==> config.mk <==
export PLATFORM = ihp-sg13g2
export DESIGN_NAME = lighthouse_pulse_decoder
export DESIGN_NICKNAME = d
export VERILOG_FILES = /design/src/rtl/lighthouse_pulse_decoder.sv
export SDC_FILE = /design/constraint.sdc
export NUM_CORES = 1
export LEC_CHECK = 0
export BUFFER_PORTS_ARGS = -buffer_cell sg13g2_buf_1
export CORE_ASPECT_RATIO = 2
export CORE_MARGIN = 18
export CORE_UTILIZATION = 30
export CTS_CLUSTER_SIZE = 8
export DETAILED_ROUTE_END_ITERATION = 16
export PLACE_DENSITY = 0.42
export SYNTH_ARGS = -nofsm -noshare
export SYNTH_HDL_FRONTEND = slang
export SYNTH_SLANG_ARGS = --single-unit
==> constraint.sdc <==
create_clock -name clk -period 4.65 [get_ports clk]
set_input_delay 0 -clock clk [delete_from_list [all_inputs] [get_ports clk]]
set_output_delay 0 -clock clk [all_outputs]
set_load 0.1 [all_outputs]
==> src/rtl/lighthouse_pulse_decoder.sv <==
// rtl/lighthouse_pulse_decoder.sv - classifies sensor pulses as sync/sweep/glitch and reports
// sweep timing relative to the arming sync pulse.
module lighthouse_pulse_decoder #(
  parameter int WIDTH           = 32,
  parameter int SYNC_MIN_TICKS  = 2000,
  parameter int SYNC_BASE_TICKS = 3000,
  parameter int SYNC_STEP_TICKS = 500,
  parameter int MIN_PULSE_TICKS = 24,
  parameter int MAX_SWEEP_TICKS = 400000
) (
  input  logic             clk,
  input  logic             rst,
  input  logic             signal,
  input  logic [WIDTH-1:0] counter,
  input  logic [WIDTH-1:0] center_in,
  input  logic             center_ready,
  output logic             sync_valid,
  output logic [2:0]       sync_code,
  output logic             sweep_valid,
  output logic [WIDTH-1:0] sweep_ticks,
  output logic             sweep_axis,
  output logic             drop,
  output logic             armed
);

  typedef enum logic {
    IDLE  = 1'b0,
    ARMED = 1'b1
  } state_t;

  localparam logic [WIDTH-1:0] SYNC_MIN  = WIDTH'(SYNC_MIN_TICKS);
  localparam logic [WIDTH-1:0] MIN_PULSE = WIDTH'(MIN_PULSE_TICKS);
  localparam logic [WIDTH-1:0] MAX_SWEEP = WIDTH'(MAX_SWEEP_TICKS);

  // Lower bound of sync code k: midpoint between nominal widths of codes k-1 and k.
  function automatic logic [WIDTH-1:0] sync_thr(input int k);
    return WIDTH'(SYNC_BASE_TICKS + k * SYNC_STEP_TICKS - SYNC_STEP_TICKS / 2);
  endfunction

  state_t           state_q;
  logic             signal_q;
  logic             ready_q;
  logic             pulse_seen_q;
  logic [WIDTH-1:0] rise_time_q;
  logic [WIDTH-1:0] last_rise_q;
  logic [WIDTH-1:0] last_width_q;
  logic [WIDTH-1:0] ref_time_q;
  logic             ref_axis_q;
  logic             sync_valid_q;
  logic [2:0]       sync_code_q;
  logic             sweep_valid_q;
  logic [WIDTH-1:0] sweep_ticks_q;
  logic             sweep_axis_q;
  logic             drop_q;

  logic             rise_edge;
  logic             fall_edge;
  logic             event_fire;
  logic [2:0]       code_d;
  logic             is_sync;
  logic             is_glitch;
  logic [WIDTH-1:0] sweep_d;
  logic             sweep_in_range;
  logic [WIDTH-1:0] elapsed;
  logic             timed_out;

  assign rise_edge      = signal & ~signal_q;
  assign fall_edge      = ~signal & signal_q;
  assign event_fire     = center_ready & ~ready_q & pulse_seen_q;
  assign is_sync        = (last_width_q >= SYNC_MIN);
  assign is_glitch      = (last_width_q < MIN_PULSE);
  assign sweep_d        = center_in - ref_time_q;
  assign sweep_in_range = (sweep_d <= MAX_SWEEP);
  assign elapsed        = counter - ref_time_q;
  assign timed_out      = (elapsed > MAX_SWEEP);

  // Thresholds rise monotonically, so the last one passed is the saturated code.
  always_comb begin
    code_d = 3'd0;
    for (int k = 1; k < 8; k++) begin
      if (last_width_q >= sync_thr(k)) begin
        code_d = 3'(k);
      end
    end
  end

  always_ff @(posedge clk) begin
    if (rst) begin
      state_q       <= IDLE;
      signal_q      <= 1'b0;
      ready_q       <= 1'b0;
      pulse_seen_q  <= 1'b0;
      rise_time_q   <= '0;
      last_rise_q   <= '0;
      last_width_q  <= '0;
      ref_time_q    <= '0;
      ref_axis_q    <= 1'b0;
      sync_valid_q  <= 1'b0;
      sync_code_q   <= 3'd0;
      sweep_valid_q <= 1'b0;
      sweep_ticks_q <= '0;
      sweep_axis_q  <= 1'b0;
      drop_q        <= 1'b0;
    end else begin
      signal_q      <= signal;
      ready_q       <= center_ready;
      sync_valid_q  <= 1'b0;
      sweep_valid_q <= 1'b0;
      drop_q        <= 1'b0;

      if (rise_edge) begin
        rise_time_q <= counter;
      end
      if (fall_edge) begin
        last_rise_q  <= rise_time_q;
        last_width_q <= counter - rise_time_q;
        pulse_seen_q <= 1'b1;
      end

      // Event uses only the latched pulse, so a new rise this cycle cannot disturb it.
      if (event_fire) begin
        if (is_sync) begin
          sync_valid_q <= 1'b1;
          sync_code_q  <= code_d;
          if (!code_d[2]) begin
            ref_time_q <= last_rise_q;
            ref_axis_q <= code_d[0];
            state_q    <= ARMED;
          end
        end else if (!is_glitch) begin
          if (state_q == ARMED && sweep_in_range) begin
            sweep_valid_q <= 1'b1;
            sweep_ticks_q <= sweep_d;
            sweep_axis_q  <= ref_axis_q;
          end else begin
            drop_q <= 1'b1;
          end
          state_q <= IDLE;
        end
      end else if (state_q == ARMED && timed_out) begin
        state_q <= IDLE;
      end
    end
  end

  assign sync_valid  = sync_valid_q;
  assign sync_code   = sync_code_q;
  assign sweep_valid = sweep_valid_q;
  assign sweep_ticks = sweep_ticks_q;
  assign sweep_axis  = sweep_axis_q;
  assign drop        = drop_q;
  assign armed       = (state_q == ARMED);

endmodule

# After elaboration in Yosys (flattened, before gate mapping)
# Cells that the tools add are included.
# classes
bitwise,11
n_mux,15
reduce_logical,9
n_lt_le_gt_ge,11
n_eq_ne,2
addsub,3
# op_table
operator,n
$ge 32x13->1 const B,5
$sub 32x32->32,3
$ge 32x12->1 const B,2
$ge 32x11->1 const B,1
$gt 32x19->1 const B,1
$le 32x19->1 const B,1
$lt 32x5->1 const B,1
$mux 3,4
$mux 1,9
$not 1->1,7
$ne 3x3->1 const B,2
$reduce_and 3->1,2
$and 1x1->1,4
$mux 2,2
$reduce_and 4->1,1
$reduce_or 4->1,1
$logic_and 1x1->1,2
$reduce_and 2->1,1
$reduce_bool 2->1,1
$reduce_or 2->1,1
# totals
word_cells,66
out_inout_bits,40
inputBits,68
ff_bits,172

# Longest topological paths before layout
# Gate-level depths: netlist of run 1.
# logic_depth
depth_word,11
depth_mapped,24
depth_no_buf,15

# Worst setup path before layout of run 1
# OpenSTA, ideal clock, no wires.
# synth_timing
kind,flip-flop to flip-flop
from,register ref_time_q[0]
to,register sweep_ticks_q[21] (netlist: sweep_ticks[21])
arrival_time_ns,2.531
n_path_buf,8
setup_ns,0.120
setup_slack_ns,1.999
stages_incl_launch_ff,24
t_required_ns,4.530
period_less_slack_ns,2.651
cell_sequence,dfrbpq_1 -> buf_8 -> nor2b_2 -> a221oi_1 -> o21ai_1 -> a21o_2 -> o21ai_1 -> buf_4 -> a21o_2 -> buf_8 -> a21o_2 -> buf_8 -> a21o_1 -> o21ai_1 -> buf_2 -> mux2_1 -> nand4_1 -> nor4_2 -> nand4_1 -> buf_4 -> and2_1 -> buf_8 -> buf_16 -> and2_1
# synth_between
elab_chain_len,4
# synth_lines
element,line,source
from (decl),47,logic [WIDTH-1:0] ref_time_q;
from (signal assigned),126,ref_time_q <= last_rise_q;
$sub 32x32->32 (*),72,assign sweep_d = center_in - ref_time_q;
$le 32x19->1,73,assign sweep_in_range = (sweep_d <= MAX_SWEEP);
$logic_and 1x1->1,131,if (state_q == ARMED && sweep_in_range) begin
$reduce_and 4->1 (no line),-,
to (signal assigned),133,sweep_ticks_q <= sweep_d;
to (decl),52,logic [WIDTH-1:0] sweep_ticks_q;
# Mark *: on every way between the ends. The rest lies on a longest branch, timed or not.
# A chain may end at the register's enable or synchronous reset.

# Final worst setup path of run 1
# layout_timing
from,register ref_time_q[3]
to,register state_q (netlist: armed)
# layout_between
elab_chain_len,5
# layout_lines
element,line,source
$sub 32x32->32,74,assign elapsed = counter - ref_time_q;
$gt 32x19->1,75,assign timed_out = (elapsed > MAX_SWEEP);
$logic_and 1x1->1,140,end else if (state_q == ARMED && timed_out) begin
$reduce_bool 2->1 (no line),-,
$reduce_and 3->1 (no line),-,
to (signal assigned),89,state_q <= IDLE;
to (signal assigned),138,state_q <= IDLE;
to (signal assigned),141,state_q <= IDLE;
to (decl),40,state_t state_q;
# Every way passes these cells.

==> impl_results.md, run 1 <==
- Antenna violations before repair: 1
- Ys flop type: dfrbpq_1
- Layout Nets: 2201
- Setup bufs post-CTS: 0
- Clk_skew: 0.00811 ns
- Number of global-route vias before repair: 12600
- Multiplexer share of the synthesized area: 0.0120
- Clock buffer depth: 3
- DRC viols: 0
- Post-synthesis compound-gate area fraction: 0.166
- Power Dens Cells: 165 nW/um^2
- Leakage power: 3310 nW
- Share of cells above drive strength 1: 0.0294
- Worst hold stages: 5
- Endpoints failing setup: 0
- Worst EP arrival: 3.61 ns
- Register area: 8380 um^2
- Max-cap violations: 0
- Top cells by count, synth: nand2_1 (333), a21oi_1 (209), buf_1 (180)
- CTS buffer count: 49
- Routed wire length: 60.9 mm
- Synth Register Bits: 171
- Post-Syn Area per Cell: 12.7 um^2
- Antenna violation net count after detailed routing: 0
- Worst-Skew Late Latency: 0.30 ns
- Count leader, synth: nand2_1
- Initial DRC Count: 739
- Metal2 WL: 37.8 mm
- Area growth from synthesis to layout: 14.8%
- CTS H-tree lvls: 5
- Fin. Hold Viols: 0
- Core area: 79400 um^2
- Area share of and/or/nand/nor cells after synthesis: 0.315
- Cell Int Power: 0.00370 W
- RR Endpoint: armed
- Worst Hold Class: primary input to flip-flop
- Pins over their fanout limit: 1
- DP HPWL: 50.6 mm
- XOR/XNOR Fraction of Synth Area: 0.0630
- Die area: 104000 um^2
- DR WL Metal4: 1.61 mm
- CP startpoint kind: flip-flop
- Clock-pin slew on the worst setup and hold paths: 0.02 ns
- Hold buffer count at CTS: 26
- Total number of vias: 12700
- Switching share of total power: 0.189
- Ant diodes: 0
- Leading area contributor after synthesis: dfrbpq_1
- Critical Path RT: 4.82 ns
- Final worst-path cycle share: 0.741
- Largest family of logic cells by synthesized area: simple AND/OR/NAND/NOR gates
- Max Fclk: 290 MHz
- # resized after CTS: 0
- Hold Startpoint: center_in[6]
- Largest net degree at the start of global routing: 17
- Row count: 105
- Crit Path Max Fanout: 7
- Setup Crit Path Kind: flip-flop to flip-flop
- Crit. End Element: flip-flop
- Metal3 wire len: 21.5 mm
- All-Layer GR Usage: 0.0783
- Sw power: 0.000863 W
- Logic gate share of total power: 0.080
- Final instance area: 27800 um^2
- Top-area cell type share of the netlist area: 0.346
- First-pass GRT wire length: 92.0 mm
- Sequential power share: 0.451
- Part of the power in the clock network: 0.470
- Multi-input combinational cell area: 13500 um^2
- PortBufs: 107
- Slew @ Worst Pin: 0.490 ns
- Ys Warns: 1
- Number of library cell types mapped by synthesis: 36
- Gr ovfl total: 0
- Post-synthesis cell area: 24200 um^2
- GP Congestion: 0.484
- Reg2Reg Depth: 16
- Area contributors post-synth: dfrbpq_1 (35%), nand2_1 (10%), a21oi_1 (7.8%), buf_1 (5.4%), o21ai_1 (4.4%)
- Slew headroom: 0.804
- Fill count: 5398
- Status: finished, violations left
- Fin crit period: 3.45 ns
- Slew Viols, Final: 0
- WHS Endpoint: sweep_ticks[6]
- TNS Setup: 0 ns
- Placed inst area: 25000 um^2
- Part of the Yosys area used for sequential elements: 0.346
- CTS tree: built
- RSZ-0062 raised after global routing: no
- Highest metal used: Metal5
- Peak supply drop: 0.00719 V
- Total iterations of the first detailed-routing run: 4
- Top-Level Pins: 108
- Die Y: 437 um
- R2r setup slk: 1.20 ns
- Avg WL per Cell: 28.5 um
- Initial core utilization: 0.304
- Die Wd: 237 um
- CTS root buf: buf_16
- Via/cell ratio: 5.94
- Clk sinks: 171
- Violated checks: max-fanout violations
- Crit Reg-Reg Startpoint: ref_time_q[3]
- Syn Inst Count: 1900
- Well tap count: 0
## worst max-delay path: stages (launching register included)
cell	delay, ns
dfrbpq_1	0.25
nor2b_1	0.18
nor4_1	0.09
a221oi_1	0.43
a21o_1	0.18
nand3_1	0.27
a21oi_2	0.25
o21ai_1	0.18
a22oi_1	0.19
a221oi_1	0.13
nor3_1	0.29
buf_1	0.19
or3_1	0.12
a221oi_1	0.08
nor4_1	0.22
nand4_1	0.15
o21ai_1	0.10
## through the flow
step | worst slack (ns) | cells | hold slack [ns] | util | power, W
finish | 1.20 | 2142 | 0.0777 | 0.349 | 0.00457
floorplan | 2.00 | 2070 | 0.0901 | - | 0.00234
global route | 0.873 | 2142 | 0.0373 | 0.349 | 0.00472
detailed placement | 1.22 | 2056 | 0.173 | 0.315 | 0.00242
CTS | 1.20 | 2142 | 0.0219 | 0.349 | 0.00461
global placement | 1.33 | 2056 | 0.171 | 0.315 | 0.00242
## cell families after synthesis
| group | after synthesis |
|---|---|
| compound gates | 406 |
| xor+xnor | 105 |
| buf+inv | 306 |
| flops | 171 |
| mux | 16 |
| other cells | 1 |
| simple gates | 895 |
## power groups by stage
stage | sequential [W] | combinational, W | clock, W
after floorplan | 0.00206 | 0.000279 | 0
after global placement | 0.00207 | 0.000351 | 0
after detailed placement | 0.00207 | 0.000351 | 0
after CTS | 0.00206 | 0.000367 | 0.00218
after global routing | 0.00206 | 0.000412 | 0.00225
final | 0.00206 | 0.000364 | 0.00215
## cells in the final DEF, fill, tap and decap left out, types with 4 or more instances in the layout
cell type      count
nand2_1          333
buf_1            210
a21oi_1          209
dfrbpq_1         171
tiehi            171
nor2_1           133
o21ai_1          117
nand2b_1          96
inv_1             92
nor2b_1           84
xnor2_1           64
nand3_1           51
nor3_1            49
buf_16            49
xor2_1            41
a221oi_1          33
and2_1            31
dlygate4sd3_1     26
a21o_1            25
nand4_1           24
nor4_1            21
nand3b_1          20
a22oi_1           17
mux2_1            16
or2_1             14
and3_1            12
or3_1             10
or4_1              7
nor3_2             4
## how the worst max path moves through the flow
stage             startpoint               to  slack, ns  cells past startpoint
6_report       ref_time_q[3]            armed       1.20                     16
2_1_floorplan  ref_time_q[0]  sweep_ticks[21]       2.00                     23
5_1_grt        ref_time_q[3]            armed       0.87                     16
4_1_cts        ref_time_q[3]            armed       1.20                     16
3_5_place_dp   ref_time_q[3]            armed       1.22                     16
3_3_place_gp   ref_time_q[3]            armed       1.33                     16
## per-layer routing
layer | vias to the layer above | global-route usage
Metal1 | 6692 | -
Metal3 | 226 | 0.0998
Metal2 | 5795 | 0.224
Metal5 | - | 0
Metal4 | 2 | 0.000943
## final cells by class
cell class,instances,area share
Clock buffer,49,0.0801
Clock inverter,11,0.00216
Inverter,81,0.0159
Multi-Input combinational cell,1422,0.485
Sequential cell,171,0.302
Tie cell,171,0.0447
Timing Repair Buffer,237,0.0705
## sequential cells by signal, indices dropped and copies added (netlist names), 3 cells and up
signal,flops
rise_time_q,32
ref_time_q,32
last_width_q,31
sync_code,3
sweep_ticks,32
last_rise_q,32
Note: power is estimated with default switching activity, not from simulation.
==> run 2: changes to the inputs <==
Clock period 4.65 ns to 3.5 ns, I/O delays scaled along.
==> impl_results.md, run 2 (synthesized netlist as in run 1, its figures left out) <==
- Worst Path Buf+Inv: 4 (+3)
- Peak supply drop: 0.00920 V (+28%)
- DRC viols: 0 (unchanged)
- Slew Viols, Final: 0 (unchanged)
- Gr ovfl total: 0 (unchanged)
- Area growth from synthesis to layout: 15.1%
- Clock buffer depth: 3 (unchanged)
- Endpoints failing setup: 0 (unchanged)
- Via/cell ratio: 5.91 (-0.36%)
- Final worst-path cycle share: 0.916 (+0.175)
- Die Y: 437 um (unchanged)
- Row count: 105 (unchanged)
- Cell Int Power: 0.00492 W (+33%)
- Worst Hold Class: primary input to flip-flop
- Share of cells above drive strength 1: 0.0316 (+0.00223)
- Final instance area: 27800 um^2 (+0.24%)
- CTS buffer count: 49 (unchanged)
- R2r setup slk: 0.29 ns (-0.91 ns)
- Sequential power share: 0.451 (about the same)
- TNS Setup: 0 ns (unchanged)
- Most frequent cells in the layout: nand2_1 (333), buf_1 (212), a21oi_1 (209)
- Pins over their fanout limit: 1 (unchanged)
- Crit Path Max Fanout: 8 (+1)
- Cell Chain, Critical Path: nand2b_1, a221oi_1, o21ai_1, a21o_2, o21ai_1, buf_2, a21o_2, a21o_2, a21o_1, o21ai_1, mux2_1, nand4_1, nor4_2, nand4_1, buf_4, buf_1, buf_1, or2_1, a21oi_1
- Initial core utilization: 0.304 (unchanged)
- Crit. End Element: flip-flop
- # resized after CTS: 0 (unchanged)
- RR Endpoint: sweep_ticks[13]
- Placed inst area: 25100 um^2 (+0.20%)
- Layout Nets: 2208 (+0.32%)
- Leakage power: 3320 nW (about the same)
- Metal3 wire len: 21.4 mm (-0.54%)
- Fill count: 5381 (-0.31%)
- Slowest stage delay, CP: 0.28 ns (-0.15 ns)
- Crit Reg-Reg Startpoint: ref_time_q[1]
- Worst-Skew Late Latency: 0.30 ns (about the same)
- Clk_skew: 0.00939 ns (+0.00128 ns)
- First-pass GRT wire length: 91.4 mm (-0.66%)
- Core area: 79400 um^2 (unchanged)
- Clock-pin slew on the worst setup and hold paths: 0.02 ns (about the same)
- Ant diodes: 0 (unchanged)
- Multi-input combinational cell area: 13500 um^2 (unchanged)
- Largest net degree at the start of global routing: 17 (unchanged)
- Cells after DPL: 2061 (+0.24%)
- CTS H-tree lvls: 5 (unchanged)
- CP startpoint kind: flip-flop
- Reg2Reg Depth: 19 (+3)
- Antenna violation net count after detailed routing: 0 (unchanged)
- Total iterations of the first detailed-routing run: 5 (+1)
- Initial DRC Count: 599 (-19%)
- Switching share of total power: 0.188 (-0.000394)
- Metal2 WL: 37.5 mm (-0.87%)
- Sw power: 0.00114 W (+33%)
- GP Congestion: 0.485 (+0.19%)
- Number of global-route vias before repair: 12700 (+0.68%)
- Critical-path top delay cell: a221oi_1
- Final hold slack: 0.0510 ns (-0.0267 ns)
- Part of the power in the clock network: 0.469 (about the same)
- Setup Crit Path Kind: flip-flop to flip-flop
- All-Layer GR Usage: 0.0779 (-0.000407)
- Worst EP arrival: 3.38 ns (-0.23 ns)
- DR WL Metal4: 1.75 mm (+9.3%)
- RSZ-0062 raised after global routing: no
- Slew @ Worst Pin: 0.542 ns (+0.0521 ns)
- Clk sinks: 171 (unchanged)
- Well tap count: 0 (unchanged)
- DP HPWL: 50.2 mm (-0.76%)
- Die Wd: 237 um (unchanged)
- Power Dens Cells: 218 nW/um^2 (+32%)
- Worst setup path start: ref_time_q[1]
- Fin crit period: 3.21 ns (-0.239 ns)
- Leading cell type in the layout, fill and taps excluded: nand2_1
- Antenna violations before repair: 0 (-1)
- Slew headroom: 0.784 (-0.0208)
- Top-Level Pins: 108 (unchanged)
- CP Capture Point: sweep_ticks[13]
- PortBufs: 107 (unchanged)
- Routed wire length: 60.6 mm (-0.50%)
- Critical Path RT: 3.67 ns (-1.15 ns)
- Avg WL per Cell: 28.2 um (-0.83%)
- Crit path depth: 19 (+3)
- Max-cap violations: 0 (unchanged)
- Max Fclk: 312 MHz (+7.5%)
- Final Non-Filler Cells: 2149 (+0.33%)
- Logic gate share of total power: 0.080 (about the same)
- Die area: 104000 um^2 (unchanged)
- Total number of vias: 12700 (-0.031%)
- Status: finished, violations left
- Violated checks: max-fanout violations
- Cell family with most CP delay: compound AO/OA/AOI/OAI gates
- CTS tree: built
- Fin. Hold Viols: 0 (unchanged)
- Register area: 8380 um^2 (unchanged)
- CTS root buf: buf_16
==> run 2: how the worst min path moves through the flow <==
stage / start / slack (ns) / depth (start not counted) / to
6_report: center_in[6] / 0.05 / 5 / sweep_ticks[6]
5_1_grt: center_in[6] / 0.05 / 5 / sweep_ticks[6]
4_1_cts: center_in[6] / 0.02 / 5 / sweep_ticks[6]
3_5_place_dp: center_ready / 0.18 / 2 / ready_q
3_3_place_gp: center_ready / 0.17 / 2 / ready_q
2_1_floorplan: center_ready / 0.09 / 1 / ready_q
==> run 2: per-layer routing <==
layer / vias up / share of wire / global-route usage
Metal1: 6708 / - / -
Metal2: 5762 / 0.62 / 0.221
Metal3: 241 / 0.35 / 0.100
Metal4: 0 / 0.029 / 0.00168
Metal5: - / 0 / 0
==> run 2: layout make-up <==
type                            count  share of cell area
Tie cell                          171              0.0446
Multi-Input combinational cell   1422               0.484
Inverter                           81              0.0158
Clock buffer                       49              0.0799
Sequential cell                   171               0.301
Timing Repair Buffer              244              0.0727
Clock inverter                     11             0.00215
==> run 2: tightest hold or removal path, delay by kind of cell <==
| kind | cells | cell delay [ns] |
|---|---|---|
| compound gates | 1 | 0.06 |
| xor+xnor | 2 | 0.13 |
| buf+inv | 1 | 0.07 |
| simple gates | 1 | 0.04 |
==> run 2: what timing repair did <==
item | 4_1_cts | 5_1_grt
setup buffers | 0 | 2
hold buffers | 26 | 0
endpoints found under the hold margin | 29 | 0
setup endpoints to repair | 0 | 15
==> run 2: through the flow <==
stage	worst slack [ns]	total power (W)	utilization
CTS	0.175	0.00611	0.350
global route	0.00871	0.00626	0.350
floorplan	0.849	0.00311	-
detailed placement	0.181	0.00322	0.316
global placement	0.270	0.00322	0.316
finish	0.292	0.00607	0.350
==> run 2: power by group through the flow <==
stage	registers (W)	clock network [W]	logic, W
3_5_place_dp	0.00275	0	0.000468
6_report	0.00274	0.00285	0.000485
5_1_grt	0.00274	0.00297	0.000548
4_1_cts	0.00274	0.00288	0.000489
3_3_place_gp	0.00275	0	0.000466
2_1_floorplan	0.00274	0	0.000370
